===== config.mk =====
export PLATFORM = ihp-sg13g2
export DESIGN_NAME = fsm_01
export DESIGN_NICKNAME = d
export VERILOG_FILES = /design/src/rtl/fsm_01.sv
export SDC_FILE = /design/constraint.sdc
export NUM_CORES = 1
export LEC_CHECK = 0
export ABC_AREA = 0
export BUFFER_PORTS_ARGS = -buffer_cell sg13g2_buf_2
export CAP_MARGIN = 20
export CORE_AREA = 24 24 87 90
export CTS_BUF_LIST = sg13g2_buf_16
export CTS_CLUSTER_DIAMETER = 40
export CTS_CLUSTER_SIZE = 5
export DETAILED_ROUTE_END_ITERATION = 16
export DIE_AREA = 0 0 111 114
export GPL_ROUTABILITY_DRIVEN = 0
export SYNTH_ARGS = -nofsm -noshare
export SYNTH_HDL_FRONTEND = slang
export SYNTH_SLANG_ARGS = --single-unit

===== constraint.sdc =====
create_clock -name m_clk -period 3.6 [get_ports m_clk]
set_input_delay 0.72 -clock m_clk [delete_from_list [all_inputs] [get_ports m_clk]]
set_output_delay 0.72 -clock m_clk [all_outputs]
set_load 0.01 [all_outputs]

===== src/rtl/fsm_01.sv =====
// Trigger-qualification FSM: rejects short trigger glitches, strobes m_load on each new
// trigger, raises m_alarm on a qualified trigger. Define FSM_01_TRIGGER_SYNC_EN for a 2-flop input synchronizer.
module fsm_01 #(
  parameter int HOLD_CYCLES    = 8,
  parameter int HOLDOFF_CYCLES = 4,
  parameter int CNT_W          = 8
) (
  input  logic m_clk,
  input  logic m_reset,
  input  logic trigger,
  output logic m_load,
  output logic m_alarm
);

  typedef enum logic [2:0] {
    S_IDLE,
    S_LOAD,
    S_COUNT,
    S_ALARM,
    S_HOLDOFF
  } state_e;

  localparam logic [CNT_W-1:0] HOLD_LAST    = CNT_W'(HOLD_CYCLES - 1);
  localparam logic [CNT_W-1:0] HOLDOFF_LAST = CNT_W'(HOLDOFF_CYCLES - 1);

  state_e           state_q, state_d;
  logic [CNT_W-1:0] cnt_q, cnt_d;
  logic             load_q, alarm_q;
  logic             trg;

`ifdef FSM_01_TRIGGER_SYNC_EN
  logic [1:0] sync_q;

  always_ff @(posedge m_clk) begin
    if (m_reset) sync_q <= '0;
    else         sync_q <= {sync_q[0], trigger};
  end

  assign trg = sync_q[1];
`else
  assign trg = trigger;
`endif

  // NOTE: every always_comb output gets a default first, so no path can infer a latch.
  always_comb begin
    state_d = state_q;
    cnt_d   = cnt_q;
    case (state_q)
      S_IDLE: begin
        if (trg) begin
          state_d = S_LOAD;
          cnt_d   = CNT_W'(1);
        end else begin
          cnt_d   = '0;
        end
      end
      S_LOAD, S_COUNT: begin
        if (!trg) begin
          state_d = S_IDLE;
          cnt_d   = '0;
        end else if (cnt_q == HOLD_LAST) begin
          state_d = S_ALARM;
        end else begin
          state_d = S_COUNT;
          cnt_d   = cnt_q + CNT_W'(1);
        end
      end
      S_ALARM: begin
        if (!trg) begin
          state_d = S_HOLDOFF;
          cnt_d   = HOLDOFF_LAST;
        end
      end
      S_HOLDOFF: begin
        // A re-trigger returns straight to ALARM, so no new m_load strobe is produced.
        if (trg)               state_d = S_ALARM;
        else if (cnt_q == '0)  state_d = S_IDLE;
        else                   cnt_d   = cnt_q - CNT_W'(1);
      end
      default: begin
        state_d = S_IDLE;
        cnt_d   = '0;
      end
    endcase
  end

  // NOTE: sequential state uses non-blocking assignments so all flops update from pre-edge values.
  // Outputs are decoded from the next state into flops, so they line up with the state register.
  always_ff @(posedge m_clk) begin
    if (m_reset) begin
      state_q <= S_IDLE;
      cnt_q   <= '0;
      load_q  <= 1'b0;
      alarm_q <= 1'b0;
    end else begin
      state_q <= state_d;
      cnt_q   <= cnt_d;
      load_q  <= (state_d == S_LOAD);
      alarm_q <= (state_d == S_ALARM) || (state_d == S_HOLDOFF);
    end
  end

  assign m_load  = load_q;
  assign m_alarm = alarm_q;

endmodule


# Word-level counts from Yosys, hierarchy flattened
# Cells that the tools add are included.
[op_classes] addsub=2 multipliers=0 div=0 n_lt_le_gt_ge=0 eq_ne=12 n_shift=0 n_mux=14 bitwise_logic=0 n_reduce_logical=5
[ops] op="8-bit two-way mux" count=5
[ops] op="8-bit one-hot mux with 4 select lines" count=1
[ops] op="3-bit two-way mux" count=4
[ops] op="3-bit one-hot mux with 4 select lines" count=1
[ops] op="3-bit by 2-bit == test with 1-bit output (second input constant)" count=3
[ops] op="8-bit by 1-bit adder with 8-bit output (second input constant)" count=1
[ops] op="8-bit by 3-bit == test with 1-bit output (second input constant)" count=1
[ops] op="8-bit logical NOT" count=1
[ops] op="8-bit by 1-bit subtractor with 8-bit output (second input constant)" count=1
[ops] op="3-bit by 1-bit == test with 1-bit output (second input constant)" count=2
[ops] op="3-bit == test (second input constant)" count=2
[ops] op="2-bit inequality test (second input constant)" count=3
[ops] op="4-bit AND reduction" count=1
[ops] op="3-bit logical NOT" count=1
[ops] op="3-bit inequality test (second input constant)" count=1
[ops] op="1-bit two-way mux" count=2
[ops] op="2-bit two-way mux" count=1
[ops] op="2-bit OR reduction" count=1
[ops] op="1-bit logical OR" count=1
[word_totals] regBits=13 latchBits=0 mem_bits_rw=0 rom_bits=0 inputBits=3 output_inout_bits=2 n_memories=0

# Longest topological paths before layout
# Gate-level depths: netlist of the first run.
[depth] depth_word=6 depth_mapped=7

# Worst setup path after synthesis of the first run
# Ideal clock, no wire load.
[synth_timing] path_type="input-to-reg" from="in trigger" to="reg cnt_q[3]" setup_time_ps=126 t_arrival_ps=1407 required_time_ps=3474 slack_ps=2067 cell_stages=6 cell_sequence="nand2b_1 -> nor3_1 -> a221oi_1 -> buf_4 -> nand3b_1 -> a21oi_1"
[synth_via] elab_chain_cells=2 elab_cells_between_ends=6 cone_classes="eq/ne: 3; mux: 2; reduce/logical: 1"
[synth_lines] item="start: declaration" line_no="10" rtl="input logic trigger,"
[synth_lines] item="3-bit inequality test (no line) (tied with other cells)"
[synth_lines] item="4-bit AND reduction (no line) / 8-bit one-hot mux with 4 select lines (equally long branches)"
[synth_lines] item="end signal: assignment" line_no="97" rtl="cnt_q <= cnt_d;"
[synth_lines] item="end: declaration" line_no="27" rtl="logic [CNT_W-1:0] cnt_q, cnt_d;"
# Parallel ways exist; a longest one is shown, timed or not.
# A chain may end at the register's enable or synchronous reset.

# Worst setup path after layout of the first run
[layout_timing] from="in trigger" to="reg cnt_q[4]"
# The elaborated chain is that of the path after synthesis.

==> metrics.md, run 1 <==
| Metric | Value |
|---|---|
| Setup bufs post-CTS | `0` |
| Power per cell area | `~200 nW/µm²` |
| Via density | `6.14` |
| H-tree depth | `1` |
| Max-cap violation count | `0` |
| Antenna viol nets, final | `0` |
| Setup-failing EPs final | `0` |
| Share of layout cells above drive strength 1 | `0.0839` |
| Number of buffers added on ports | `4` |
| Critical path launch point | `trigger` |
| Area contributors post-synth | `dfrbpq_1, a21oi_1, nor2_1, a221oi_1, o21ai_1` |
| Placed inst area | `1830 µm²` |
| I/O pin count | `5` |
| Syn Std Cell Area | `1790 µm²` |
| Die width | `around 110 µm` |
| Starting DRT DRC Count | `142` |
| Non-Filler Instances | `143` |
| Core Region | `3800 µm²` |
| Site row count | `16` |
| Clk pwr share | `0.417` |
| Synthesized flop and latch total | `13` |
| RSZ-0062 raised after global routing | `false` |
| Fin. Hold Viols | `0` |
| DRC | `0` |
| Worst Skew | `0.623 ps` |
| CP max stage cell | `a221oi_1` |
| Vias | `878` |
| DP Worst Slack | `1660 ps` |
| Worst EP required | `roughly 3600 ps` |
| Cell total after placement | `approximately 140` |
| FF-to-FF Start | `state_q[2]$_SDFF_PP0_` |
| Post-DP HPWL | `2.26 mm` |
| Yosys warnings | `1` |
| CP Class | `in -> reg` |
| Clock slew at reported path FFs | `about 20 ps` |
| Min-delay worst type | `reg -> reg` |
| Final WS setup | `1780 ps` |
| Synth Instances | `122` |
| Final TNS setup | `0 ps` |
| GR Overflow Total | `0` |
| Critical-path cell list | `buf_2 > nand2b_1 > nor3_1 > a221oi_1 > buf_1 > nand2b_1 > a221oi_1` |
| Vias in the first global route | `806` |
| Sequential share of power | `0.511` |
| Top-area cell type share of the netlist area | `0.356` |
| Critical path arrival | `between 1500 and 2000 ps` |
| Cell family with most CP delay | `compound AO/OA/AOI/OAI gates` |
| Max-fanout violation count | `0` |
| Crit Path Max Fanout | `8` |
| Cell area after layout | `between 1500 and 2000 µm²` |
| Final worst path period share | `0.506` |
| Post-cts resize count | `0` |
| Seq/Total Area, Yosys | `0.356` |
| Area growth syn-to-layout | `10.2%` |
| DR WL/cell | `20.4 µm` |
| Crit path buffers/inverters | `2` |
| Antenna cells | `0` |
| Hold path start | `cnt_q[0]$_SDFFE_PP0P_` |
| Switching share of power | `0.161` |
| Pre-antenna DRT Iters | `4` |
| Post-synth top cells | `a21oi_1, dfrbpq_1, nor2_1` |
| CTS sink cnt | `13` |
| Setup crit end kind | `register` |
| # hold bufs at CTS | `0` |
| Initial antenna violation count | `0` |
| Design Power | `397 µW` |
| Max-slew violations | `0` |
| CTS max path bufs | `2` |
| Post-layout minimum cycle time | `1820 ps` |
| Final wirelength | `2.92 mm` |
| Root buffer cell | `buf_16` |
| Total track usage | `0.0339` |
| Total net switching power | `64.0 µW` |
| Slew HR | `0.841` |
| CTS buffer count | `3` |
| Internal | `333 µW` |
| Starting density of the core | `0.470` |
| Cell variety after synth | `32` |
| Startpoint Class | `input pin` |
| Lkg Pwr | `124 nW` |
| Worst-margin pin slew | `399 ps` |
| Top FF cell, synth | `dfrbpq_1` |
| Fmax | `0.549 GHz` |
| First-pass GRT wire length | `4.69 mm` |
| VDD IR max | `~1300 µV` |
| Leading area contributor after synthesis | `dfrbpq_1` |
| CTS tree | `done` |
| Outcome | `completed` |
| Largest stage delay, worst path | `350 ps` |
| Chip height | `114 µm` |
| # Taps | `0` |
| Largest net degree at the start of global routing | `9` |
| Mapped Avg Cell Area | `14.7 µm²` |
| Die area | `12700 µm²` |
| Skew-Pair Late Insertion Delay | `between 100 and 150 ps` |
| Count of nets after finishing | `147` |
| Logic pwr share | `0.072` |
worst register-to-register path, stage delays in order (launching register included):
cell and delay (ps):
dfrbpq_1 200, buf_1 160, nand2b_1 150, nor3_1 70, a221oi_1 350, buf_1 250
nand2b_1 90, a221oi_1 150
power by group through the flow:
stage                     combinational [mW]  clock (mW)  sequential [mW]
after floorplan                       0.0233           0            0.204
after global routing                  0.0315       0.177            0.204
after global placement                0.0278           0            0.205
after CTS                             0.0281       0.170            0.203
after detailed placement              0.0281           0            0.205
final                                 0.0285       0.166            0.203
state kept, by name, summed over array words and instances, names as in the netlist:
register / cells
m_alarm: 1
state_q: 3
cnt_q: 8
m_load: 1
layout by cell type, fill, tap and decap left out, drive strengths merged, types with 6 or more instances in the layout:
cell and instances:
a21oi 13, a22oi 6, and2 6, buf 16
dfrbpq 13, inv 7, nand2 6, nor2 13
o21ai 8, tiehi 13
path summary, 6_finish.rpt:
path	to	slack, ps	depth (start not counted)
setup / recovery	cnt_q[4]$_SDFFE_PP0P_	1780	7
hold / removal	cnt_q[0]$_SDFFE_PP0P_	350	2
setup reg to reg	cnt_q[4]$_SDFFE_PP0P_	2040	7
hold reg to reg	cnt_q[0]$_SDFFE_PP0P_	350	2
per-stage QoR:
step | hold WS [ps] | utilization
2_1_floorplan | 306 | -
3_3_place_gp | 329 | 0.481
3_5_place_dp | 353 | 0.481
4_1_cts | 360 | 0.519
5_1_grt | 389 | 0.519
6_report | 354 | 0.519
kinds of logic (layout without fill, tap and decap cells):
group	Yosys count	after routing	synth area share
compound gates	35	35	0.205
buf+inv	14	23	0.100
xor+xnor	3	3	0.0243
simple gates	54	54	0.290
other cells	1	13	0.00406
flops	13	13	0.356
mux	2	2	0.0203
metal layers:
metal,routed length (µm),track usage,vias up
Metal1,-,-,474
Metal2,1560,0.0922,370
Metal3,1190,0.0492,34
Metal4,170,0,0
Metal5,0,0,-
final cells by class:
cell class / count / area, µm²
fillers: 217 / 1830
multi-input cells: 94 / 965
flip-flops and latches: 13 / 637
clock buffers: 3 / 136
repair buffers: 13 / 102
tie cells: 13 / 94.3
inverters: 6 / 32.7
clock inverters: 1 / 5.44
Note: power is estimated with default switching activity, not from simulation.
==> run 2, diff against run 1 <==
Settings changed: ABC_AREA 0 to 1.
Clock period 3.6 ns to 1.6 ns, I/O delays scaled along.
==> run 2 against run 1 <==
Net effect: global-route usage rose by 0.15 points; critical path depth rose by 5; setup slack got worse by 1400 ps; synthesized cell count rose by 14%; register-to-register slack got worse by 1600 ps; combinational power rose by 70%; sequential share of layout area fell by 0.18 points; critical path type unchanged; via count rose by 3.0%; final cell count rose by 13%.
==> metrics.md, run 2 <==
| Metric | Value |
|---|---|
| Outcome | `completed` |
| Area growth syn-to-layout | `16.4%` |
| Initial antenna violation count | `0 (unchanged)` |
| Area contributors post-synth | `dfrbpq_1, nand2_1, nor2_1, nand3_1, nor2_2` |
| Worst Skew | `0.247 ps (-0.376 ps)` |
| Core Region | `3800 µm² (unchanged)` |
| Worst-margin pin slew | `296 ps (-104 ps)` |
| Compound-cell area share of the yosys netlist | `0.0596 (-0.145)` |
| Hold path start | `m_reset` |
| Largest family of logic cells by synthesized area | `simple AND/OR/NAND/NOR gates` |
| Max reg flops | `8 (unchanged)` |
| Setup bufs post-CTS | `0 (unchanged)` |
| # Taps | `0 (unchanged)` |
| Slew HR | `0.882 (+0.0414)` |
| CP Class | `in -> reg` |
| Leading area contributor after synthesis | `dfrbpq_1` |
| Multiplexer share of the synthesized area | `0 (-0.0203)` |
| Fin. Hold Viols | `0 (unchanged)` |
| Largest Register | `cnt_q` |
| Synth Instances | `139 (+14%)` |
| Final TNS setup | `0 ps (unchanged)` |
| Seq/Total Area, Yosys | `0.374 (+0.0178)` |
| Cell variety after synth | `19 (-41%)` |
| Max-slew violations | `0 (unchanged)` |
| Setup crit end kind | `register` |
| Final wirelength | `2.88 mm (-1.3%)` |
| Syn Std Cell Area | `1700 µm² (-4.8%)` |
| Lkg Pwr | `121 nW (-2.8%)` |
| Clock slew at reported path FFs | `20 ps (about the same)` |
| Post-layout minimum cycle time | `1230 ps` |
| Critical-path cell list | `buf_2 > inv_2 > nor2_2 > nand2_1 > nor2_2 > inv_4 > nor2_2 > nor3_2 > buf_1 > nand2_1 > nand2_1 > nor2_1` |
| Pre-antenna DRT Iters | `4 (unchanged)` |
| Post-cts resize count | `0 (unchanged)` |
| Max-fanout violation count | `0 (unchanged)` |
| Crit Path Max Fanout | `7 (-1)` |
| Yosys warnings | `1 (unchanged)` |
| Top FF cell, synth | `dfrbpq_1` |
| Starting DRT DRC Count | `62 (-56%)` |
| CTS tree | `done` |
| Total track usage | `0.0353 (+0.00148)` |
| Design Power | `877 µW (+120%)` |
| Critical path arrival | `1230 ps (-570 ps)` |
| Setup-failing EPs final | `0 (unchanged)` |
| Via density | `5.61 (-8.5%)` |
| Vias in the first global route | `891 (+11%)` |
| Synthesized flop and latch total | `13 (unchanged)` |
| Vias | `904 (+3.0%)` |
| Chip height | `114 µm (unchanged)` |
| R2R Setup Slk | `400 ps (-1640 ps)` |
| Top-count cell post-synth | `nand2_1` |
| Cell depth of the worst min-delay path | `2 (unchanged)` |
| VDD IR max | `3420 µV (+160%)` |
| Min-delay worst type | `in -> reg` |
| Simple-Gate Fraction of Synth Area | `0.493 (+0.203)` |
| Power per cell area | `442 nW/µm² (+120%)` |
| Largest stage delay, worst path | `170 ps (-180 ps)` |
| Top-area cell type share of the netlist area | `0.374 (+0.0178)` |
| Commonest cells after routing, fill and taps aside | `nand2_1, nor2_1, dfrbpq_1, tiehi, nand3_1` |
| Hold Crit Endpoint | `state_q[1]$_SDFF_PP0_` |
| CTS buffer count | `3 (unchanged)` |
| Share of layout cells above drive strength 1 | `0.174 (+0.0900)` |
| RSZ-0062 raised after global routing | `false` |
| Mapped Avg Cell Area | `12.3 µm² (-16%)` |
| Startpoint Class | `input pin` |
| Post-synth top cells | `nand2_1, nor2_1, dfrbpq_1` |
| I/O pin count | `5 (unchanged)` |
| Starting density of the core | `0.448 (-0.0224)` |
| XOR/XNOR Fraction of Synth Area | `0.0170 (-0.00730)` |
| CTS sink cnt | `13 (unchanged)` |
| Max-cap violation count | `0 (unchanged)` |
| CTS max path bufs | `2 (unchanged)` |
| Cell area after layout | `1980 µm² (+0.55%)` |
| Fmax | `just over 0.8 GHz` |
| Die area | `12700 µm² (unchanged)` |
| Most common cell after layout, fill and taps aside | `nand2_1` |
| Die width | `111 µm (unchanged)` |
| Skew-Pair Late Insertion Delay | `120 ps (about the same)` |
| DRC | `0 (unchanged)` |
| Worst EP required | `1600 ps (-1980 ps)` |
| Antenna viol nets, final | `0 (unchanged)` |
| Antenna cells | `0 (unchanged)` |
| Root buffer cell | `buf_16` |
| Regs by FF count | `cnt_q (8), state_q (3)` |
| Final worst path period share | `0.770` |
| First-pass GRT wire length | `5.04 mm (+7.4%)` |
| Site row count | `16 (unchanged)` |
| GR Overflow Total | `0 (unchanged)` |
| Worst r2r path cells | `8 (+1)` |
| Reg2Reg Capture Point | `cnt_q[2]$_SDFFE_PP0P_` |
| Count of nets after finishing | `165 (+12%)` |
| CP max stage cell | `nor2_2` |
| Number of buffers added on ports | `4 (unchanged)` |
| FF-to-FF Start | `cnt_q[0]$_SDFFE_PP0P_` |
| Post-DP HPWL | `2.20 mm (-2.9%)` |
| DR WL/cell | `17.9 µm (-12%)` |
| # hold bufs at CTS | `0 (unchanged)` |
| Largest net degree at the start of global routing | `9 (unchanged)` |
| Placed inst area | `1840 µm² (+0.59%)` |
| H-tree depth | `1 (unchanged)` |
==> run 2: cell count changes in the layout (fill, tap and decap cells not counted), sizes merged, moves of 5 or more <==
cell    change
buf         -7
a221oi      -5
a21oi       -6
and2        -6
a22oi       -5
inv         +7
nand2      +33
nor2       +20
nand3       +6
o21ai       -5
==> run 2: layout make-up <==
class                           instances  area (µm²)
Fill cell                             236        1820
Multi-Input combinational cell        112         971
Sequential cell                        13         637
Clock buffer                            3         136
Tie cell                               13        94.3
Inverter                               13        88.9
Timing Repair Buffer                    6        50.8
Clock inverter                          1        5.44
==> run 2: metal layers <==
metal   up-vias  routed length [µm]  GRT usage
Metal5        -                   0          0
Metal4        0                 146    0.00347
Metal3       29                1170     0.0489
Metal2      386                1560     0.0960
Metal1      489                   -          -
==> run 2: worst max-delay path by stage <==
| stage | start | to | slack [ps] |
|---|---|---|---|
| floorplan | trigger | cnt_q[4]$_SDFFE_PP0P_ | 560 |
| global route | trigger | cnt_q[1]$_SDFFE_PP0P_ | 230 |
| detailed placement | trigger | cnt_q[2]$_SDFFE_PP0P_ | 260 |
| CTS | trigger | cnt_q[2]$_SDFFE_PP0P_ | 380 |
| finish | trigger | cnt_q[2]$_SDFFE_PP0P_ | 370 |
| global placement | trigger | cnt_q[1]$_SDFFE_PP0P_ | 310 |
==> run 2: where the power goes <==
group          internal (mW)  switching (mW)
combinational         0.0149          0.0334
clock                  0.275          0.0997
sequential             0.450         0.00451
total                  0.740           0.138
==> run 2: cells by family after synthesis <==
family | count (synthesis)
compound gates | 11
simple gates | 99
other cells | 1
flops | 13
buf+inv | 13
xor+xnor | 2
==> run 2: critical path, delay by kind of cell <==
kind / cells / cell delay (ps)
and+or+nand+nor: 8 / 630
buffers and inverters: 4 / 290
==> run 2: per-stage QoR <==
step / hold slack, ps / std cells / worst slack [ps] / utilization
final: 349 / 161 / 367 / 0.521
after global routing: 364 / 161 / 231 / 0.521
after CTS: 344 / 161 / 384 / 0.521
after detailed placement: 360 / 157 / 255 / 0.484
after global placement: 351 / 157 / 306 / 0.484
after floorplan: 325 / 151 / 557 / -
==> run 3, diff against run 2 <==
Clock period 1.6 ns to 1.28 ns, I/O delays scaled along.
==> run 3 against run 2 <==
Net effect: total power up 25%; critical endpoint is now cnt_q[1]$_SDFFE_PP0P_; clock skew about the same; critical path depth down 4; largest cell class unchanged.
==> metrics.md, run 3 (synthesis gave the netlist of run 2 again) <==
| Metric | Value |
|---|---|
| CP max stage cell | `nand3_1` |
| Crit Path Max Fanout | `8 (+1)` |
| Worst EP required | `1290 ps (-310 ps)` |
| Final WS setup | `133 ps (-235 ps)` |
| Vias | `900 (-0.44%)` |
| Logic pwr share | `0.057 (+0.002)` |
| I/O pin count | `5 (unchanged)` |
| DR WL Metal3 | `1.20 mm (+2.2%)` |
| Core Region | `3800 µm² (unchanged)` |
| Skew-Pair Late Insertion Delay | `120 ps (about the same)` |
| Routed Metal4 length | `144 µm (-1.4%)` |
| Starting DRT DRC Count | `82 (+32%)` |
| Largest stage delay, worst path | `240 ps (+70 ps)` |
| CTS max path bufs | `2 (unchanged)` |
| GR peak layer | `Metal2` |
| CTS buffer count | `3 (unchanged)` |
| Final Util | `0.530 (+0.00811)` |
| Total net switching power | `173 µW (+25%)` |
| DP Worst Slack | `70.9 ps (-184 ps)` |
| Min-delay worst type | `in -> reg` |
| DRC | `0 (unchanged)` |
| Setup-failing EPs final | `0 (unchanged)` |
| CP Class | `reg -> reg` |
| GR Layer Usage Metal4 | `0.00231 (-0.00116)` |
| Final TNS setup | `0 ps (unchanged)` |
| Antenna viol nets, final | `0 (unchanged)` |
| Worst Skew | `0.242 ps (-0.00461 ps)` |
| Post-route Metal2 wirelength | `1.57 mm (+0.38%)` |
| # Taps | `0 (unchanged)` |
| Final wirelength | `2.91 mm (+1.0%)` |
| Critical path arrival | `1160 ps (-70 ps)` |
| Metal3 Usage GRT | `0.0463 (-0.00256)` |
| Starting density of the core | `0.448 (unchanged)` |
| Slew HR | `0.894 (+0.0121)` |
| Largest net degree at the start of global routing | `9 (unchanged)` |
| GR Overflow Total | `0 (unchanged)` |
| Die width | `111 µm (unchanged)` |
| Max-slew violations | `0 (unchanged)` |
| Post-DP HPWL | `2.25 mm (+2.3%)` |
| Initial antenna violation count | `0 (unchanged)` |
| Clk pwr share | `0.427 (about the same)` |
| Total track usage | `0.0347 (-0.000657)` |
| Clock slew at reported path FFs | `20 ps (about the same)` |
| Hold_ws | `272 ps (-76.2 ps)` |
| R2R Setup Slk | `130 ps (-270 ps)` |
| CP endpoint | `cnt_q[1]$_SDFFE_PP0P_` |
| Internal | `925 µW (+25%)` |
| Number of buffers added on ports | `4 (unchanged)` |
| Pre-antenna DRT Iters | `4 (unchanged)` |
| Max reg flops | `8 (unchanged)` |
| Largest Register | `cnt_q` |
| Switching share of power | `0.157 (+0.000333)` |
| Most common cell after layout, fill and taps aside | `nand2_1` |
| H-tree depth | `1 (unchanged)` |
| Post-layout minimum cycle time | `1150 ps` |
| FF-to-FF Start | `cnt_q[0]$_SDFFE_PP0P_` |
| CTS sink cnt | `13 (unchanged)` |
| Area growth syn-to-layout | `18.2%` |
| Setup crit end kind | `register` |
| Sequential share of power | `0.517 (about the same)` |
| Outcome | `completed` |
| Max-cap violation count | `0 (unchanged)` |
| Via density | `5.52 (-1.7%)` |
| Count of nets after finishing | `167 (+1.2%)` |
| Critical path launch point | `cnt_q[0]$_SDFFE_PP0P_` |
| CTS tree | `done` |
| Worst-margin pin slew | `265 ps (-30.3 ps)` |
| Max-fanout violation count | `0 (unchanged)` |
| DR WL/cell | `17.9 µm (-0.23%)` |
| First-pass GRT wire length | `4.85 mm (-3.7%)` |
| Chip height | `114 µm (unchanged)` |
| Critical-path cell list | `nor2_2 > nand3_1 > nor3_2 > nor3_2 > buf_8 > buf_1 > nor2_1 > nor2_1` |
| Root buffer cell | `buf_16` |
| Post-cts resize count | `0 (unchanged)` |
| Share of layout cells above drive strength 1 | `0.178 (+0.00400)` |
| Final worst path period share | `0.896` |
| RSZ-0062 raised after global routing | `false` |
| Die area | `12700 µm² (unchanged)` |
| Commonest cells after routing, fill and taps aside | `nand2_1, nor2_1, dfrbpq_1, tiehi, nand3_1` |
| Fin. Hold Viols | `0 (unchanged)` |
| Regs by FF count | `cnt_q (8), state_q (3)` |
| Antenna cells | `0 (unchanged)` |
| Reg2Reg Capture Point | `cnt_q[1]$_SDFFE_PP0P_` |
| Vias in the first global route | `872 (-2.1%)` |
| Setup bufs post-CTS | `0 (unchanged)` |
| Design Power | `1.10 mW (+25%)` |
| Worst r2r path cells | `8 (unchanged)` |
| Grt Metal2 use | `0.0976 (+0.00154)` |
| # hold bufs at CTS | `0 (unchanged)` |
| Lkg Pwr | `122 nW (+0.92%)` |
| Power per cell area | `545 nW/µm² (+23%)` |
| Startpoint Class | `register` |
| Fmax | `0.872 GHz` |
| Site row count | `16 (unchanged)` |
| VDD IR max | `2340 µV (-32%)` |
-- run 3: critical path, delay by kind of cell, from the launching register on --
kind                   cells  cell delay, ps
buffers and inverters      2             160
DFF                        1             210
and+or+nand+nor            6             660
-- run 3: layer usage --
| metal | vias up | part of all wire |
|---|---|---|
| Metal5 | - | 0 |
| Metal4 | 0 | 0.049 |
| Metal3 | 24 | 0.41 |
| Metal2 | 384 | 0.54 |
| Metal1 | 492 | - |
-- run 3: metrics by stage --
stage               area, µm²  cells
floorplan                1790    151
global route             2010    163
global placement         1870    159
finish                   2010    163
detailed placement       1870    159
CTS                      2010    163
-- run 3: power by group through the flow --
stage | Clock (mW) | Combinational (mW) | Sequential [mW]
final | 0.468 | 0.0620 | 0.568
after global routing | 0.497 | 0.0706 | 0.568
after CTS | 0.477 | 0.0617 | 0.568
after detailed placement | 0 | 0.0610 | 0.572
after global placement | 0 | 0.0597 | 0.572
after floorplan | 0 | 0.0432 | 0.571
-- run 3: cell type report --
cell class / count / area [µm²]
Clock inverter: 1 / 5.44
Multi-Input combinational cell: 112 / 971
Inverter: 13 / 88.9
Sequential cell: 13 / 637
Tie cell: 13 / 94.3
Fill cell: 224 / 1790
Timing Repair Buffer: 8 / 81.6
Clock buffer: 3 / 136
-- run 3: worst min path at each step --
stage | endpoint | slack [ps] | from | cells after the start
after detailed placement | cnt_q[1]$_SDFFE_PP0P_ | 360 | cnt_q[1]$_SDFFE_PP0P_ | 2
final | state_q[0]$_SDFF_PP0_ | 270 | m_reset | 2
after global placement | cnt_q[1]$_SDFFE_PP0P_ | 350 | cnt_q[1]$_SDFFE_PP0P_ | 2
after floorplan | state_q[0]$_SDFF_PP0_ | 310 | m_reset | 1
after global routing | state_q[0]$_SDFF_PP0_ | 270 | m_reset | 2
after CTS | state_q[0]$_SDFF_PP0_ | 270 | m_reset | 2
